File: src/rtl/markov_pkg.sv
// Shared definitions for the Markov transition learner: FSM state encoding,
// the table entry layout and the index-width helper.
package markov_pkg;

    typedef enum logic [2:0] {
        INIT     = 3'd0,
        WAIT_SYM = 3'd1,
        CHECK    = 3'd2,
        INCR     = 3'd3,
        ADD      = 3'd4,
        FINISH   = 3'd5
    } state_e;

    // Entry layout at the default widths; markov_table re-declares the same
    // three fields at its own parameter widths.
    localparam int DEF_SYM_W   = 8;
    localparam int DEF_COUNT_W = 8;

    typedef struct packed {
        logic [DEF_SYM_W-1:0]   prev;
        logic [DEF_SYM_W-1:0]   next;
        logic [DEF_COUNT_W-1:0] count;
    } entry_t;

    function automatic int idx_w(input int depth);
        return (depth <= 2) ? 1 : $clog2(depth);
    endfunction

endpackage

File: src/rtl/markov_transition_learner_if.sv
// Symbol stream and table read port of the Markov transition learner.
// Handshake: a symbol transfers on a rising edge where sym_valid && sym_ready;
// sym_data/sym_last are held stable while sym_valid waits for sym_ready.
interface markov_transition_learner_if import markov_pkg::*; #(
    parameter int SYM_W   = 8,
    parameter int DEPTH   = 16,
    parameter int COUNT_W = 8
);
    localparam int IDX_W = idx_w(DEPTH);

    logic               sym_valid;
    logic               sym_ready;
    logic [SYM_W-1:0]   sym_data;
    logic               sym_last;

    logic               rd_en;
    logic [IDX_W-1:0]   rd_idx;
    logic               rd_valid;
    logic [SYM_W-1:0]   rd_prev;
    logic [SYM_W-1:0]   rd_next;
    logic [COUNT_W-1:0] rd_count;

    modport master (
        output sym_valid, sym_data, sym_last, rd_en, rd_idx,
        input  sym_ready, rd_valid, rd_prev, rd_next, rd_count
    );

    modport slave (
        input  sym_valid, sym_data, sym_last, rd_en, rd_idx,
        output sym_ready, rd_valid, rd_prev, rd_next, rd_count
    );

endinterface

File: src/rtl/markov_table.sv
// DEPTH-entry transition table: one write port, a combinational compare port
// used while searching, and a registered read port gated by the entry count.
module markov_table #(
    parameter int SYM_W   = 8,
    parameter int DEPTH   = 16,
    parameter int COUNT_W = 8,
    parameter int IDX_W   = 4
) (
    input  logic               clk,
    input  logic               reset,
    input  logic               wr_en,
    input  logic [IDX_W-1:0]   wr_idx,
    input  logic [SYM_W-1:0]   wr_prev,
    input  logic [SYM_W-1:0]   wr_next,
    input  logic [COUNT_W-1:0] wr_count,
    input  logic [IDX_W-1:0]   cmp_idx,
    output logic [SYM_W-1:0]   cmp_prev,
    output logic [SYM_W-1:0]   cmp_next,
    output logic [COUNT_W-1:0] cmp_count,
    input  logic [IDX_W:0]     entries,
    input  logic               rd_en,
    input  logic [IDX_W-1:0]   rd_idx,
    output logic               rd_valid,
    output logic [SYM_W-1:0]   rd_prev,
    output logic [SYM_W-1:0]   rd_next,
    output logic [COUNT_W-1:0] rd_count
);

    typedef struct packed {
        logic [SYM_W-1:0]   prev;
        logic [SYM_W-1:0]   next;
        logic [COUNT_W-1:0] count;
    } entry_t;

    entry_t mem_q [DEPTH];
    entry_t mem_d [DEPTH];
    entry_t rd_q, rd_d;
    logic   rd_valid_q, rd_valid_d;

    always_comb begin
        mem_d = mem_q;
        if (wr_en) begin
            mem_d[wr_idx] = '{prev: wr_prev, next: wr_next, count: wr_count};
        end
    end

    // Reads sample mem_q, so a same-cycle write to the same index is not yet visible.
    always_comb begin
        rd_valid_d = rd_en;
        rd_d       = rd_q;
        if (rd_en) begin
            rd_d = ({1'b0, rd_idx} < entries) ? mem_q[rd_idx] : '0;
        end
    end

    always_ff @(posedge clk or negedge reset) begin
        if (!reset) begin
            for (int k = 0; k < DEPTH; k++) begin
                mem_q[k] <= '0;
            end
            rd_q       <= '0;
            rd_valid_q <= 1'b0;
        end else begin
            mem_q      <= mem_d;
            rd_q       <= rd_d;
            rd_valid_q <= rd_valid_d;
        end
    end

    assign cmp_prev  = mem_q[cmp_idx].prev;
    assign cmp_next  = mem_q[cmp_idx].next;
    assign cmp_count = mem_q[cmp_idx].count;
    assign rd_valid  = rd_valid_q;
    assign rd_prev   = rd_q.prev;
    assign rd_next   = rd_q.next;
    assign rd_count  = rd_q.count;

endmodule

File: src/rtl/markov_transition_learner.sv
// First-order Markov transition learner: searches the table per symbol pair and
// increments or appends. Define MARKOV_SATURATE_EN to saturate counts instead of wrapping.
module markov_transition_learner import markov_pkg::*; #(
    parameter  int SYM_W   = 8,
    parameter  int DEPTH   = 16,
    parameter  int COUNT_W = 8,
    localparam int IDX_W   = idx_w(DEPTH)
) (
    input  logic                              clk,
    input  logic                              reset,
    input  logic                              start,
    markov_transition_learner_if.slave        bus,
    output logic [IDX_W:0]                    entries,
    output logic                              overflow,
    output logic                              done,
    output state_e                            dbg_state
);

    localparam int ENT_W = IDX_W + 1;

    state_e             state_q, state_d;
    logic [ENT_W-1:0]   entries_q, entries_d;
    logic               has_prev_q, has_prev_d;
    logic               overflow_q, overflow_d;
    logic               last_seen_q, last_seen_d;
    logic [SYM_W-1:0]   prev_q, prev_d;
    logic [SYM_W-1:0]   cur_q, cur_d;
    logic [IDX_W-1:0]   i_q, i_d;

    logic               wr_en;
    logic [IDX_W-1:0]   wr_idx;
    logic [COUNT_W-1:0] wr_count;
    logic [SYM_W-1:0]   cmp_prev, cmp_next;
    logic [COUNT_W-1:0] cmp_count;
    logic               match;
    logic               at_last_entry;

    function automatic logic [COUNT_W-1:0] count_inc(input logic [COUNT_W-1:0] c);
`ifdef MARKOV_SATURATE_EN
        return (c == '1) ? c : c + COUNT_W'(1);
`else
        return c + COUNT_W'(1);
`endif
    endfunction

    assign match         = (cmp_prev == prev_q) && (cmp_next == cur_q);
    assign at_last_entry = ({1'b0, i_q} == (entries_q - ENT_W'(1)));

    always_comb begin
        state_d     = state_q;
        entries_d   = entries_q;
        has_prev_d  = has_prev_q;
        overflow_d  = overflow_q;
        last_seen_d = last_seen_q;
        prev_d      = prev_q;
        cur_d       = cur_q;
        i_d         = i_q;
        wr_en       = 1'b0;
        wr_idx      = i_q;
        wr_count    = count_inc(cmp_count);

        case (state_q)
            INIT: begin
                entries_d  = '0;
                has_prev_d = 1'b0;
                overflow_d = 1'b0;
                state_d    = WAIT_SYM;
            end
            WAIT_SYM: begin
                if (bus.sym_valid) begin
                    last_seen_d = bus.sym_last;
                    if (!has_prev_q) begin
                        prev_d     = bus.sym_data;
                        has_prev_d = 1'b1;
                        state_d    = bus.sym_last ? FINISH : WAIT_SYM;
                    end else begin
                        cur_d   = bus.sym_data;
                        i_d     = '0;
                        state_d = (entries_q == '0) ? ADD : CHECK;
                    end
                end
            end
            CHECK: begin
                if (match) begin
                    state_d = INCR;
                end else if (at_last_entry) begin
                    state_d = ADD;
                end else begin
                    i_d = i_q + IDX_W'(1);
                end
            end
            INCR: begin
                wr_en   = 1'b1;
                prev_d  = cur_q;
                state_d = last_seen_q ? FINISH : WAIT_SYM;
            end
            ADD: begin
                // A full table drops the new pair but the chain still advances.
                if (entries_q < ENT_W'(DEPTH)) begin
                    wr_en     = 1'b1;
                    wr_idx    = entries_q[IDX_W-1:0];
                    wr_count  = COUNT_W'(1);
                    entries_d = entries_q + ENT_W'(1);
                end else begin
                    overflow_d = 1'b1;
                end
                prev_d  = cur_q;
                state_d = last_seen_q ? FINISH : WAIT_SYM;
            end
            FINISH: begin
                if (start) begin
                    state_d = INIT;
                end
            end
            default: state_d = INIT;
        endcase
    end

    always_ff @(posedge clk or negedge reset) begin
        if (!reset) begin
            state_q     <= INIT;
            entries_q   <= '0;
            has_prev_q  <= 1'b0;
            overflow_q  <= 1'b0;
            last_seen_q <= 1'b0;
            prev_q      <= '0;
            cur_q       <= '0;
            i_q         <= '0;
        end else begin
            state_q     <= state_d;
            entries_q   <= entries_d;
            has_prev_q  <= has_prev_d;
            overflow_q  <= overflow_d;
            last_seen_q <= last_seen_d;
            prev_q      <= prev_d;
            cur_q       <= cur_d;
            i_q         <= i_d;
        end
    end

    markov_table #(
        .SYM_W   (SYM_W),
        .DEPTH   (DEPTH),
        .COUNT_W (COUNT_W),
        .IDX_W   (IDX_W)
    ) u_table (
        .clk       (clk),
        .reset     (reset),
        .wr_en     (wr_en),
        .wr_idx    (wr_idx),
        .wr_prev   (prev_q),
        .wr_next   (cur_q),
        .wr_count  (wr_count),
        .cmp_idx   (i_q),
        .cmp_prev  (cmp_prev),
        .cmp_next  (cmp_next),
        .cmp_count (cmp_count),
        .entries   (entries_q),
        .rd_en     (bus.rd_en),
        .rd_idx    (bus.rd_idx),
        .rd_valid  (bus.rd_valid),
        .rd_prev   (bus.rd_prev),
        .rd_next   (bus.rd_next),
        .rd_count  (bus.rd_count)
    );

    assign bus.sym_ready = (state_q == WAIT_SYM);
    assign done          = (state_q == FINISH);
    assign entries       = entries_q;
    assign overflow      = overflow_q;
    assign dbg_state     = state_q;

endmodule

File: src/flat_wrapper.sv
// flat-port wrapper written by rule: the top's interface ports become plain ports
module markov_transition_learner_flat import markov_pkg::*;
#(
    parameter  int SYM_W   = 8,
    parameter  int DEPTH   = 16,
    parameter  int COUNT_W = 8,
    localparam int IDX_W   = idx_w(DEPTH)
)
  (clk, reset, start, entries, overflow, done, dbg_state, bus_sym_valid, bus_sym_data, bus_sym_last, bus_rd_en, bus_rd_idx, bus_sym_ready, bus_rd_valid, bus_rd_prev, bus_rd_next, bus_rd_count);
  markov_transition_learner_if #(.SYM_W(SYM_W), .DEPTH(DEPTH), .COUNT_W(COUNT_W)) bus_i ();
  input  logic clk;
  input  logic reset;
  input  logic start;
  output logic [IDX_W:0] entries;
  output logic overflow;
  output logic done;
  output state_e dbg_state;
  input wire logic [$bits(bus_i.sym_valid)-1:0] bus_sym_valid;
  input wire logic [$bits(bus_i.sym_data)-1:0] bus_sym_data;
  input wire logic [$bits(bus_i.sym_last)-1:0] bus_sym_last;
  input wire logic [$bits(bus_i.rd_en)-1:0] bus_rd_en;
  input wire logic [$bits(bus_i.rd_idx)-1:0] bus_rd_idx;
  output wire logic [$bits(bus_i.sym_ready)-1:0] bus_sym_ready;
  output wire logic [$bits(bus_i.rd_valid)-1:0] bus_rd_valid;
  output wire logic [$bits(bus_i.rd_prev)-1:0] bus_rd_prev;
  output wire logic [$bits(bus_i.rd_next)-1:0] bus_rd_next;
  output wire logic [$bits(bus_i.rd_count)-1:0] bus_rd_count;
  assign bus_i.sym_valid = bus_sym_valid;
  assign bus_i.sym_data = bus_sym_data;
  assign bus_i.sym_last = bus_sym_last;
  assign bus_i.rd_en = bus_rd_en;
  assign bus_i.rd_idx = bus_rd_idx;
  assign bus_sym_ready = bus_i.sym_ready;
  assign bus_rd_valid = bus_i.rd_valid;
  assign bus_rd_prev = bus_i.rd_prev;
  assign bus_rd_next = bus_i.rd_next;
  assign bus_rd_count = bus_i.rd_count;
  markov_transition_learner #(.SYM_W(SYM_W), .DEPTH(DEPTH), .COUNT_W(COUNT_W)) u_core (.clk(clk), .reset(reset), .start(start), .bus(bus_i), .entries(entries), .overflow(overflow), .done(done), .dbg_state(dbg_state));
endmodule
File: config.mk
export PLATFORM = ihp-sg13g2
export DESIGN_NAME = markov_transition_learner_flat
export DESIGN_NICKNAME = d
export VERILOG_FILES = /design/src/rtl/markov_pkg.sv /design/src/rtl/markov_transition_learner_if.sv /design/src/rtl/markov_table.sv /design/src/rtl/markov_transition_learner.sv /design/src/flat_wrapper.sv
export SDC_FILE = /design/constraint.sdc
export NUM_CORES = 1
export LEC_CHECK = 0
export ABC_CLOCK_PERIOD_IN_PS = 4500
export CAP_MARGIN = 10
export CORE_MARGIN = 22
export CORE_UTILIZATION = 62
export CTS_CLUSTER_DIAMETER = 30
export DETAILED_ROUTE_END_ITERATION = 12
export DONT_BUFFER_PORTS = 1
export GPL_ROUTABILITY_DRIVEN = 0
export HOLD_SLACK_MARGIN = 0.15
export PLACE_DENSITY = 0.79
export SETUP_SLACK_MARGIN = 0.5
export SYNTH_ARGS = -nofsm -noshare
export SYNTH_HDL_FRONTEND = slang
export SYNTH_SLANG_ARGS = --single-unit
File: constraint.sdc
create_clock -name clk -period 4.5 [get_ports clk]
set_input_delay 0.225 -clock clk [delete_from_list [all_inputs] [get_ports clk]]
set_output_delay 0.225 -clock clk [all_outputs]
set_load 0.02 [all_outputs]
== Word level (Yosys, flattened, before mapping) ==
Cells that the tools add are included.
W data, S select, Z words.

* $add $sub $neg: 4
* Multiplexer cells: 39
* Order comparisons: 6
* Bitwise operators: 3
* Reduce and logical (&&, ||, !) cells: 17
* Equal/unequal tests: 17

{| class="wikitable"
|+ Operator list
! cell !! count
|-
| $bwmux W384 || 1
|-
| $bmux W24 S4 || 2
|-
| $mux W24 || 6
|-
| $demux W24 S4 || 1
|-
| $mux W8 || 4
|-
| $mux W3 || 8
|-
| $mux W4 || 6
|-
| $eq A8 B8 Y1 || 2
|-
| $pmux W8 S2 || 1
|-
| $ge A5 B5 Y1 const B || 3
|-
| $not A4 Y5 || 3
|-
| $pmux W3 S5 || 1
|-
| $ne A2 B2 Y1 const B || 6
|-
| $pmux W5 S2 || 1
|-
| $reduce_and A3 Y1 || 3
|-
| $add A8 B1 Y8 const B || 1
|-
| $pmux W4 S2 || 1
|-
| $reduce_and A2 Y1 || 4
|-
| $reduce_bool A2 Y1 || 4
|-
| $eq A3 B2 Y1 const B || 2
|-
| $eq A3 B3 Y1 const B || 2
|-
| $pmux W1 S2 || 3
|-
| $add A5 B1 Y5 const B || 1
|-
| $eq A4 B5 Y1 || 1
|-
| other kinds (15) || 19
|}

* Logic and storage cells: 146
* Output and inout bits: 36
* Register bits after elaboration: 440

== Longest topological paths before layout ==
Gate-level depths: netlist of the first run.

* Depth in word-level cells: 9
* Mapped depth: 14
* Depth with buffers taken out: 8

== Cells and area by module ==
A second synthesis of the first run with hierarchy kept.

* Cells, all modules: 1873
* Area total of the unflattened synthesis: 43975.5 um^2

{| class="wikitable"
|+ Modules (own cells, without submodules)
! module !! area each (um^2) !! times used !! sequential area each (um^2) !! cells an instance
|-
| markov_table || 40288.9 || 1 || 20036.4 || 1635
|-
| markov_transition_learner || 3686.6 || 1 || 1518.7 || 238
|}

== Worst setup path after synthesis of the first run ==
OpenSTA, ideal clock, no wires.

* Kind: flip-flop to flip-flop
* Start point: reg u_core.i_q[1]
* End point: reg u_core.state_q[2], in the netlist u_core.dbg_state[2]
* Period minus slack after synthesis: 1.758 ns
* Setup time: 0.138 ns
* Buffers on the path: 5
* Stages on the path, launching flop included: 13
* Setup slack: 2.742 ns
* Arrival: 1.620 ns
* Required time: 4.362 ns
* Cells stage by stage: dfrbpq_1 -> buf_16 -> buf_16 -> buf_16 -> buf_8 -> mux4_1 -> mux4_1 -> xnor2_1 -> nand4_1 -> or4_1 -> buf_4 -> nor2b_2 -> nor4_1

* Cells in the longest elaborated chain, start to end: 8
* Elaborated cells on any way between the ends: 12

{| class="wikitable"
|+ Ends and longest elaborated chain
! element !! line !! text
|-
| from (decl) || markov_transition_learner.sv:28 || <nowiki>logic [IDX_W-1:0] i_q, i_d;</nowiki>
|-
| from (signal assigned) || markov_transition_learner.sv:137 || <nowiki>i_q <= i_d;</nowiki>
|-
| $not A4 Y5 (implied by the code) || markov_table.sv:70, markov_table.sv:71 ||
|-
| $bmux W24 S4 || markov_table.sv:70, markov_table.sv:71 ||
|-
| $mux W24 (2 in series) || n/a ||
|-
| $eq A8 B8 Y1 || markov_transition_learner.sv:46 || <nowiki>assign match = (cmp_prev == prev_q) && (cmp_next == cur_q);</nowiki>
|-
| $logic_and A1 B1 Y1 || markov_transition_learner.sv:46 ||
|-
| $mux W3 or $ne A3 B1 Y1 (tied branches) || n/a ||
|-
| $pmux W3 S5 or $reduce_and A3 Y1 (tied branches) || n/a ||
|-
| to (signal assigned) || markov_transition_learner.sv:130 || <nowiki>state_q <= state_d;</nowiki>
|-
| to (decl) || markov_transition_learner.sv:21 || <nowiki>state_e state_q, state_d;</nowiki>
|}

Several ways; a longest one is shown, not always the timed one. The select of a mux whose other input is x is not followed.
A chain may end at the register's enable or synchronous reset.

== Final worst setup path of the first run ==
* Start point: reg u_core.i_q[0]
* End point: reg u_core.u_table.mem_q[174] in the netlist's numbering

* Cells in the longest elaborated chain, start to end: 8
* Elaborated cells on any way between the ends: 16

{| class="wikitable"
|+ Ends and longest elaborated chain
! element !! line !! text
|-
| $not A4 Y5 (implied by the code) or $mux W4 (tied branches) || markov_table.sv:72, markov_transition_learner.sv:99 ||
|-
| $bmux W24 S4 or $mux W4 (tied branches) || markov_table.sv:72, markov_transition_learner.sv:62 ||
|-
| $mux W24 (implied by the code) or $not A4 Y5 (tied branches) || markov_table.sv:72, markov_table.sv:43 ||
|-
| $mux W24 (implied by the code), or another cell as far along || markov_table.sv:72 || <nowiki>assign cmp_count = mem_q[cmp_idx].count;</nowiki>
|-
| $add A8 B1 Y8 or $logic_and A1 B1 Y1 (tied branches) || markov_transition_learner.sv:42, markov_table.sv:43 ||
|-
| $mux W8 or $mux W24 (tied branches) || markov_transition_learner.sv:99, markov_table.sv:43 ||
|-
| $mux W8 or $demux W24 S4 (tied branches) || markov_transition_learner.sv:62, markov_table.sv:43 ||
|-
| $bwmux W384 (*) || markov_table.sv:43 || <nowiki>mem_d[wr_idx] = '{prev: wr_prev, next: wr_next, count: wr_count};</nowiki>
|-
| to (signal assigned) || markov_table.sv:64 || <nowiki>mem_q <= mem_d;</nowiki>
|-
| to (decl) || markov_table.sv:35 || <nowiki>entry_t mem_q [DEPTH];</nowiki>
|}

Every way passes the cells marked *; elsewhere a longest branch is shown, timed or not. The select of a mux whose other input is x is not followed.

==> metrics.yaml, run 1 <==
cells_and_area:
  multi_input_area_um2: 18700
  nFillCells: 2482
  fin_area_um2: 49000
  syn_to_final_growth_pct: 13.9
  layout-drive-gt1-share_pct: 10.5
  fin_nets: 1792
  regArea_um2: 21600
timing:
  period_minus_slack_ps: 3110
  drv_fanout: 2
  whs_ps: 120
  setup_ws_ps: 1390
  worst_slew_pin_slew_ps: 2070
  skew_ps: 13.7
  slew_violations: 0
  period_share_pct: 69.1
  fmax_mhz: 322
  setup_viol: 0
  setup_tns_ps: 0
  rsz0062_at_grt: "no"
  slew-limit-headroom_pct: 17.3
  hold_violations: 0
pwr:
  powerDensity_nw_per_um2: 318
  ir_drop_uv: 4180
  cellLeakagePower_nw: 1690
clock_network:
  clk_pin_slew_ps: 20
  cts_setup_buffers: 0
  clk_latency_ps: 430
  cts_hold_buf: 18
  post_cts_resized: 0
  numCtsBuffers: 123
  cts_root_buf: "buf_8"
  cts.htree.levels: 4
  cts_tree: "done"
  cts_sinks: 440
  clockBufferDepth: 3
synth:
  synth_area_um2: 43000
  ys_seq_area_share_pct: 50.1
  post_synth.cell_area_avg_um2: 26.0
  yosysUniqueCellTypes: 35
  yosys_register_bits: 440
  synthCells: 1657
  syn-num-nets: 1675
  yosys_warnings: 1
route:
  vias: 15400
  routed_wl_um: 89200
  wl_per_cell_um: 47.7
  dr_wl_metal4_um: 4140
  wl_metal2_um: 46800
  final_antenna_net_count: 0
  drtIter0Drc: 1208
  avgViaCountPerCell: 8.25
  wl_metal3_um: 38300
  remaining_drc_errors: 0
  drt-pass1-iter-count: 5
run_status:
  violations: "capacitance limit, fanout limit"
  status: "finished with violations"
critical_path:
  crit_required_ps: 4770
  worstSetupEndpointType: "register"
  worstSetupPathType: "register to register"
  crit_chain: "buf_1 > buf_1 > buf_1 > buf_1 > mux4_1 > mux4_1 > inv_1 > nor2_2 > xnor2_1 > or2_1 > buf_1 > buf_1 > o21ai_1"
  path_max_fanout: 8
  cp-start-kind: "register"
  arrival_ps: 3380
  cp_slowest_cell: "buf_1"
  critPathMaxStageDelay_ps: 390
  crit_path_frequent_cell: "buf_1"
grt:
  grt_pass1_wl_um: 131000
  grt_pass1_vias: 15500
  grt_overflow: 0
  grt_max_degree: 441
  antenna_found_initial: 1
  grt_usage_pct: 12.1
min_path:
  hold_path.class: "input pin to register"
floorplanning:
  die_h_um: 307
  die_w_um: 307
  initial_utilization_pct: 62.7
  fp.coreArea_um2: 68600
  io_pins: 54
  row_count: 69
  tap_cells: 0
  die_area_um2: 94500
place:
  placed_area_um2: 41700
  preCtsSetupSlack_ps: 1520
  io_buffers: 0
  dp_hpwl_um: 55800
run:
  drv_cap: 1
[path summary, 6_finish.rpt]
| path | start | slack [ps] | depth (start not counted) | to |
|---|---|---|---|---|
| max reg2reg | u_core.i_q[0]$_DFFE_PN0P_ | 1390 | 13 | u_core.u_table.mem_q[174]$_DFFE_PN0P_ |
| min | bus_rd_idx[1] | 120 | 3 | u_core.u_table.rd_next[7]$_DFFE_PN0P_ |
| min in group asynchronous | reset | 460 | 1 | u_core.u_table.mem_q[205]$_DFFE_PN0P_ |
| min reg2reg | u_core.u_table.mem_q[312]$_DFFE_PN0P_ | 300 | 2 | u_core.u_table.mem_q[312]$_DFFE_PN0P_ |
| max in group asynchronous | reset | 2700 | 1 | u_core.u_table.mem_q[372]$_DFFE_PN0P_ |
| max | u_core.i_q[0]$_DFFE_PN0P_ | 1390 | 13 | u_core.u_table.mem_q[174]$_DFFE_PN0P_ |
[power breakdown]
part / internal [mW] / switching (mW) / total (mW)
logic: 1.70 / 1.31 / 3.01
registers: 5.93 / 0.314 / 6.24
clock network: 4.61 / 1.70 / 6.31
[metrics by stage]
stage	power (mW)	util (%)	instances
4_1_cts	15.5	71.2	1850
3_3_place_gp	9.08	60.8	1627
3_5_place_dp	9.13	60.8	1627
2_1_floorplan	8.73	-	1657
5_1_grt	15.9	71.4	1871
6_report	15.6	71.4	1871
[layout by cell type (no fill, tap or decap), types with 7 or more instances in the layout]
cell type and n:
a21oi_1 15, a22oi_1 27, and2_1 7, antennanp 17, buf_1 176, buf_16 133
buf_8 18, dfrbpq_1 440, dlygate4sd3_1 19, inv_1 58, inv_2 22, inv_4 11
mux2_1 330, mux4_1 234, nand2_1 123, nand2b_1 15, nand3_1 11, nor2_1 18
nor2b_1 8, nor3_1 9, o21ai_1 113, or2_1 9, xnor2_1 18, xor2_1 15
[worst max-delay path: cells and delay by family, from the launching register on]
family	cells	cell delay (ps)
simple gates	2	240
xor+xnor	1	90
buf+inv	7	1730
flops	1	300
mux	2	440
compound gates	1	160
[cell usage after synthesis]
| master | number | area, um^2 |
|---|---|---|
| buf_2 | 27 | 245 |
| dfrbpq_1 | 440 | 21600 |
| mux2_1 | 330 | 5990 |
| o21ai_1 | 113 | 1030 |
| nand3_1 | 11 | 99.8 |
| a21o_1 | 1 | 12.7 |
| nor4_2 | 1 | 21.8 |
| a22oi_1 | 27 | 293 |
| or4_1 | 3 | 43.5 |
| nor3_1 | 9 | 81.6 |
| nor2_1 | 18 | 131 |
| nor2b_2 | 1 | 12.7 |
| inv_1 | 34 | 185 |
| xnor2_1 | 18 | 261 |
| a21oi_1 | 15 | 136 |
| nand2b_2 | 1 | 14.5 |
| buf_16 | 6 | 272 |
| nand2b_1 | 15 | 136 |
| and2_1 | 7 | 63.5 |
| or2_1 | 9 | 81.6 |
| nand2_1 | 123 | 893 |
| nand4_1 | 2 | 21.8 |
| buf_1 | 88 | 639 |
| buf_4 | 63 | 914 |
| inv_2 | 2 | 14.5 |
| buf_8 | 22 | 519 |
| nor4_1 | 3 | 32.7 |
| nand2_2 | 1 | 10.9 |
| nor2b_1 | 8 | 72.6 |
| nor2_2 | 4 | 43.5 |
| mux4_1 | 234 | 8920 |
| a221oi_1 | 1 | 14.5 |
| and3_1 | 1 | 12.7 |
| xor2_1 | 15 | 218 |
| nand3b_1 | 4 | 50.8 |
[metal layers]
metal	part of all wire, %	vias up	global-route usage [%]
Metal2	52	7815	30.9
Metal1	-	7081	-
Metal4	4.6	6	0.500
Metal5	0.035	-	0
Metal3	43	540	18.4
[cell type report]
cell class	instances	area share [%]
multi-input combinational	975	38.1
timing repair buffer	198	3.33
clock inverter	55	0.807
antenna	17	0.189
clock buffer	150	13.1
sequential	440	44.0
inverter	36	0.407
[flip-flops by register name, indices dropped and copies added (netlist names)]
register	count
u_core.u_table.rd_prev	8
u_core.u_table.rd_count	8
u_core.cur_q	8
u_core.last_seen_q	1
u_core.overflow	1
u_core.prev_q	8
u_core.i_q	4
u_core.u_table.mem_q	384
u_core.entries	5
u_core.dbg_state	3
u_core.u_table.rd_next	8
u_core.has_prev_q	1
u_core.u_table.rd_valid	1
[kinds of logic (layout without fill, tap and decap cells)]
kind of cell | count (synthesis) | after routing | share of synthesized area (%)
xor+xnor | 33 | 33 | 1.11
compound gates | 157 | 157 | 3.44
flops | 440 | 440 | 50.1
other cells | 0 | 17 | 0
buf+inv | 242 | 439 | 6.48
mux | 564 | 564 | 34.6
simple gates | 221 | 221 | 4.24
(Power assumes the default switching activity.)
==> run 2, diff against run 1 <==
ABC_CLOCK_PERIOD_IN_PS = 2510   (was 4500)
CORE_UTILIZATION = 57   (was 62)
PLACE_DENSITY = 0.77   (was 0.79)
clock period = 2.51 ns   (was 4.5 ns; I/O delays follow)
==> metrics.yaml, run 2 (synthesis gave the netlist of run 1 again) <==
run_status:
  status: "finished with violations"
  violations: "hold timing, fanout limit"
grt:
  grt_usage_pct: 11.1
  grt_pass1_wl_um: 131000
  use_metal3_pct: 17.3
  grtUsagemetal2_pct: 27.8
  use_metal4_pct: 0.502
  grt_overflow: 0
  top_usage_layer: "Metal2"
  antenna_found_initial: 0
  grt_max_degree: 441
  grt_pass1_vias: 15900
floorplanning:
  row_count: 72
  die_h_um: 319
  tap_cells: 0
  io_pins: 54
  die_w_um: 319
  die_area_um2: 102000
  initial_utilization_pct: 57.6
  fp.coreArea_um2: 74700
timing:
  slew_violations: 0
  setup_viol: 0
  hold_violations: 2
  worst_slew_pin_slew_ps: 1950
  fmax_mhz: 497
  period_share_pct: 80.1
  slew-limit-headroom_pct: 22.2
  rsz0062_at_grt: "yes"
  period_minus_slack_ps: 2010
  setup_tns_ps: 0
  whs_ps: -33.1
  setup_ws_ps: 499
  skew_ps: 14.1
  drv_fanout: 1
pwr:
  p_clk_share_pct: 40.8
  ir_drop_uv: 8430
  p_sw_mw: 6.11
  seqPwrFrac_pct: 38.8
  cellLeakagePower_nw: 2010
  p_sw_share_pct: 21.2
  powerDensity_nw_per_um2: 566
  cell_internal_pwr_mw: 22.8
  combPwrFrac_pct: 20.5
critical_path:
  crit_chain: "buf_16 > buf_16 > mux4_1 > mux4_1 > xnor2_1 > nand3_1 > a21o_1 > or4_1 > buf_8 > nor2b_2 > nor4_2"
  crit_required_ps: 2780
  path_max_fanout: 7
  arrival_ps: 2280
  r2r_setup_slack_ps: 500
  reg2reg_to: "u_core.dbg_state[2]$_DFFE_PN0P_"
  rr_startpoint: "u_core.i_q[1]$_DFFE_PN0P_"
  critPathMaxStageDelay_ps: 230
  worstSetupEndpointType: "register"
  reg2regPathDepth: 11
  cp-start-kind: "register"
  cp_slowest_cell: "mux4_1"
  worstSetupPathType: "register to register"
route:
  drtIter0Drc: 1170
  vias: 15700
  avgViaCountPerCell: 7.98
  remaining_drc_errors: 0
  wl_per_cell_um: 46.1
  final_antenna_net_count: 0
  drt-pass1-iter-count: 4
  routed_wl_um: 90700
place:
  io_buffers: 0
  dp_hpwl_um: 55300
  preCtsSetupSlack_ps: 197
  dp.cells: 1654
cells_and_area:
  multi_input_area_um2: 18800
  final_common_cell: "dfrbpq_1"
  top_register: "u_core.u_table.mem_q"
  nFillCells: 2782
  layout_common_cells: "dfrbpq_1, mux2_1, mux4_1, buf_1, buf_16"
  syn_to_final_growth_pct: 18.5
  largest_reg_flops: 384
  regArea_um2: 21600
  fin_cells: 1965
  fin_nets: 1895
  layout-drive-gt1-share_pct: 16.8
clock_network:
  cts_tree: "done"
  cts.htree.levels: 4
  cts_sinks: 440
  clockBufferDepth: 3
  cts_root_buf: "buf_8"
  clk_pin_slew_ps: 20
  clk_latency_ps: 430
  numCtsBuffers: 126
min_path:
  hold_path.class: "input pin to asynchronous set/reset pin"
run:
  drv_cap: 0
-- run 2: power groups by stage --
stage / Combinational (mW) / Sequential [mW] / Clock [mW]
CTS: 5.53 / 11.2 / 11.7
finish: 5.91 / 11.2 / 11.8
floorplan: 4.76 / 10.9 / 0
global route: 6.18 / 11.2 / 12.1
detailed placement: 5.23 / 11.2 / 0
global placement: 5.18 / 11.2 / 0
-- run 2: metal layers --
metal   wire length, um  share of wire, %
Metal3            38900                43
Metal5               38             0.042
Metal2            47300                52
Metal4             4370               4.8
-- run 2: stage by stage --
stage / hold WS (ps) / total power [mW] / instance area [um^2] / util (%)
2_1_floorplan: 158 / 15.7 / 43000 / -
3_3_place_gp: 158 / 16.4 / 42100 / 56.4
3_5_place_dp: 158 / 16.4 / 42100 / 56.4
4_1_cts: 177 / 28.4 / 50300 / 67.3
5_1_grt: 204 / 29.5 / 50900 / 68.2
6_report: -33.1 / 28.9 / 51000 / 68.2
-- run 2: final cells by class --
| class | instances | area share [%] |
|---|---|---|
| multi-input combinational | 975 | 36.9 |
| clock buffer | 160 | 13.3 |
| antenna | 5 | 0.0534 |
| inverter | 36 | 0.402 |
| timing repair buffer | 298 | 6.41 |
| clock inverter | 51 | 0.719 |
| sequential | 440 | 42.3 |
-- run 2: worst max-delay path, delay by kind of cell (launching register included) --
kind / cells / cell delay [ps]
and+or+nand+nor: 4 / 630
xor gates and xnor gates: 1 / 160
buffers and inverters: 3 / 290
DFF: 1 / 220
muxes: 2 / 440
AOI/OAI and AO/OA: 1 / 130
-- run 2: how the worst max path moves through the flow --
stage / depth (start not counted) / to / from / slack, ps
after floorplan: 12 / u_core.dbg_state[2]$_DFFE_PN0P_ / u_core.i_q[1]$_DFFE_PN0P_ / 750
after global placement: 9 / u_core.u_table.mem_q[280]$_DFFE_PN0P_ / u_core.i_q[3]$_DFFE_PN0P_ / 240
after detailed placement: 9 / u_core.u_table.mem_q[278]$_DFFE_PN0P_ / u_core.i_q[3]$_DFFE_PN0P_ / 200
after CTS: 12 / u_core.u_table.mem_q[199]$_DFFE_PN0P_ / u_core.i_q[0]$_DFFE_PN0P_ / 500
after global routing: 12 / u_core.u_table.mem_q[367]$_DFFE_PN0P_ / u_core.i_q[1]$_DFFE_PN0P_ / 400
final: 11 / u_core.dbg_state[2]$_DFFE_PN0P_ / u_core.i_q[1]$_DFFE_PN0P_ / 500
-- run 2: what timing repair did --
item / CTS / global route
hold buffers: 25 / 0
setup endpoints to repair: 356 / 262
hold endpoints to repair: 50 / 0
resized for setup: 66 / 54
setup buffers: 30 / 34
pin swaps: 8 / 20
==> run 3, diff against run 2 <==
ABC_AREA = 1   (was not set)
ABC_CLOCK_PERIOD_IN_PS = 1900   (was 2510)
CORE_UTILIZATION = 62   (was 57)
PLACE_DENSITY = 0.79   (was 0.77)
clock period = 1.9 ns   (was 2.51 ns; I/O delays follow)
==> metrics.yaml, run 3 <==
floorplanning:
  io_pins: 54
  fp.coreArea_um2: 74500
  die_w_um: 318
  tap_cells: 0
  die_area_um2: 101000
  row_count: 72
  initial_utilization_pct: 62.4
  die_h_um: 318
timing:
  period_share_pct: 127
  drv_fanout: 3
  hold_violations: 0
  setup_ws_ps: -514
  worst_slew_pin_slew_ps: 1830
  slew-limit-headroom_pct: 27.0
  period_minus_slack_ps: 2410
  skew_ps: 32.7
  slew_violations: 0
  rsz0062_at_grt: "yes"
  fmax_mhz: 414
  setup_viol: 106
route:
  wl_metal2_um: 66700
  routed_wl_um: 172000
  remaining_drc_errors: 0
  wl_per_cell_um: 44.2
  wl_metal3_um: 60700
  drt-pass1-iter-count: 5
  final_antenna_net_count: 0
  drtIter0Drc: 4657
  dr_wl_metal4_um: 42300
  vias: 32100
  avgViaCountPerCell: 8.24
synth:
  yosys_warnings: 1
  ys_seq_area_share_pct: 46.4
  ys.flop_type: "dfrbpq_1"
  yosysTopAreaCell: "dfrbpq_1"
  yosysUniqueCellTypes: 35
  yosys_register_bits: 440
  synthMostInstantiatedCell: "nand2_1"
  syn-num-nets: 3318
  ys_top_cells_by_area: "dfrbpq_1, o21ai_1, nand2_1"
  post_synth.cell_area_avg_um2: 14.1
  synth_comb_area_leader: "simple AND/OR/NAND/NOR gates"
  synth_xor_area_share_pct: 0.344
  synth_area_um2: 46500
  synthSimpleGateAreaFrac_pct: 22.0
  synth_compound_gate_area_share_pct: 19.5
  yosys-top-cells-count: "nand2_1, o21ai_1, dfrbpq_1, a21oi_1, nand3_1"
  yosys.area.top_type_share_pct: 46.4
  synthCells: 3300
  synthMuxAreaShare_pct: 0.156
clock_network:
  cts_sinks: 440
  cts.htree.levels: 5
  numCtsBuffers: 168
  cts_tree: "done"
  clk_latency_ps: 520
  clockBufferDepth: 4
  cts_root_buf: "buf_8"
  clk_pin_slew_ps: 30
critical_path:
  reg2regPathDepth: 19
  cp_slowest_cell: "dfrbpq_1"
  arrival_ps: 2780
  cp-startpoint: "u_core.i_q[2]$_DFFE_PN0P_"
  critPathMaxStageDelay_ps: 260
  r2r_setup_slack_ps: -510
  crit_required_ps: 2260
  path_max_fanout: 8
  reg2reg_to: "u_core.i_q[0]$_DFFE_PN0P_"
  worstSetupPathType: "register to register"
  worstSetupEndpointType: "register"
  cp-start-kind: "register"
  rr_startpoint: "u_core.i_q[2]$_DFFE_PN0P_"
  crit_chain: "buf_2 > buf_8 > buf_2 > nand3_1 > nor2_1 > nor2_1 > nand2_1 > nand2_1 > nand2_1 > nand2_1 > nor2_1 > nand2_1 > nor2_2 > nand2_2 > nand3_1 > buf_4 > buf_1 > nand3_1 > nand2_1"
  crit_path_frequent_cell: "nand2_1"
pwr:
  powerDensity_nw_per_um2: 702
  power_mw: 44.4
  ir_drop_uv: 8610
  cellLeakagePower_nw: 1530
grt:
  antenna_found_initial: 1
  grt_overflow: 0
  grt_usage_pct: 16.5
  grt_pass1_wl_um: 196000
  grt_pass1_vias: 25600
  grt_max_degree: 419
min_path:
  hold_path.class: "input pin to register"
  hold_path_depth: 6
  hold_path_end: "u_core.u_table.rd_count[0]$_DFFE_PN0P_"
  hold_path.startpoint: "bus_rd_idx[0]"
cells_and_area:
  fin_cells: 3891
  post-route-util_pct: 85.0
  syn_to_final_growth_pct: 36.1
  final_common_cell: "o21ai_1"
  top_register: "u_core.u_table.mem_q"
  fin_nets: 3832
  layout-drive-gt1-share_pct: 22.4
  largest_reg_flops: 384
  n_antenna_cell: 0
  layout_common_cells: "o21ai_1, nand2_1, dfrbpq_1, nand3_1, a21oi_1"
run_status:
  status: "finished with violations"
  violations: "capacitance limit, fanout limit, setup timing"
place:
  dp.cells: 3429
  io_buffers: 0
  dp_hpwl_um: 81400
run:
  drv_cap: 1
==> run 3: cell types whose count changed after synthesis, moves of 30 or more <==
cell	delta
inv_1	+245
nand2_1	+469
a21oi_1	+381
nand3_1	+350
nor2_1	+171
buf_8	+30
buf_1	+38
o21ai_1	+435
mux4_1	-234
nand2b_1	+30
mux2_1	-326
==> run 3: layout make-up <==
cell class / instances / area, um^2
Multi-Input combinational cell: 2267 / 20500
Inverter: 303 / 2000
Clock inverter: 54 / 386
Clock buffer: 193 / 7690
Timing Repair Buffer: 634 / 11100
Sequential cell: 440 / 21600
Fill cell: 1848 / 11200
==> run 3: kinds of logic (layout without fill, tap and decap cells) <==
group,after synthesis,count (layout)
flops,440,440
xor+xnor,11,11
buf+inv,593,1184
mux,4,4
simple gates,1268,1268
compound gates,984,984
==> run 3: per-layer routing <==
layer / vias up / global-route usage, % / part of all wire, %
Metal5: - / 0.114 / 1.3
Metal4: 325 / 4.66 / 25
Metal1: 12400 / - / -
Metal2: 14600 / 40.7 / 39
Metal3: 4714 / 23.1 / 35
==> run 3: worst max-delay path by stage <==
stage                                                  to  cells after the start  slack, ps
detailed placement              u_core.i_q[0]$_DFFE_PN0P_                     20       -410
global route                    u_core.i_q[3]$_DFFE_PN0P_                     21       -510
floorplan           u_core.u_table.mem_q[103]$_DFFE_PN0P_                     18        260
CTS                 u_core.u_table.mem_q[103]$_DFFE_PN0P_                     16        -50
finish                          u_core.i_q[0]$_DFFE_PN0P_                     19       -510
global placement                u_core.i_q[3]$_DFFE_PN0P_                     20       -170
==> run 3: report_power, final <==
| group | internal (mW) | total [mW] | switching [mW] |
|---|---|---|---|
| combinational | 3.69 | 9.78 | 6.09 |
| clock | 13.0 | 18.1 | 5.05 |
| sequential | 15.3 | 16.5 | 1.22 |
| total | 32.0 | 44.4 | 12.4 |
==> run 3: critical path: cells and delay by family (launching register included) <==
| kind | cells | cell delay (ps) |
|---|---|---|
| buffers and inverters | 5 | 680 |
| flip-flops | 1 | 260 |
| AND/OR/NAND/NOR | 14 | 1330 |
==> run 3: what timing repair did <==
item / 4_1_cts / 5_1_grt
setup buffers: 25 / 116
endpoints found under the setup margin: 425 / 589
resized for setup: 171 / 416
hold buffers: 45 / 1
pin swaps: 47 / 70
hold endpoints to repair: 69 / 19
==> run 3: stage by stage <==
stage | TNS (ps) | hold WS [ps] | worst slack [ps] | area (um^2)
floorplan | 0 | 127 | 255 | 48600
global route | -27260 | 160 | -514 | 63300
finish | -22280 | 66.8 | -514 | 63300
detailed placement | -10160 | 143 | -412 | 48000
global placement | -4020 | 143 | -172 | 48000
CTS | -1030 | 151 | -50.8 | 58300
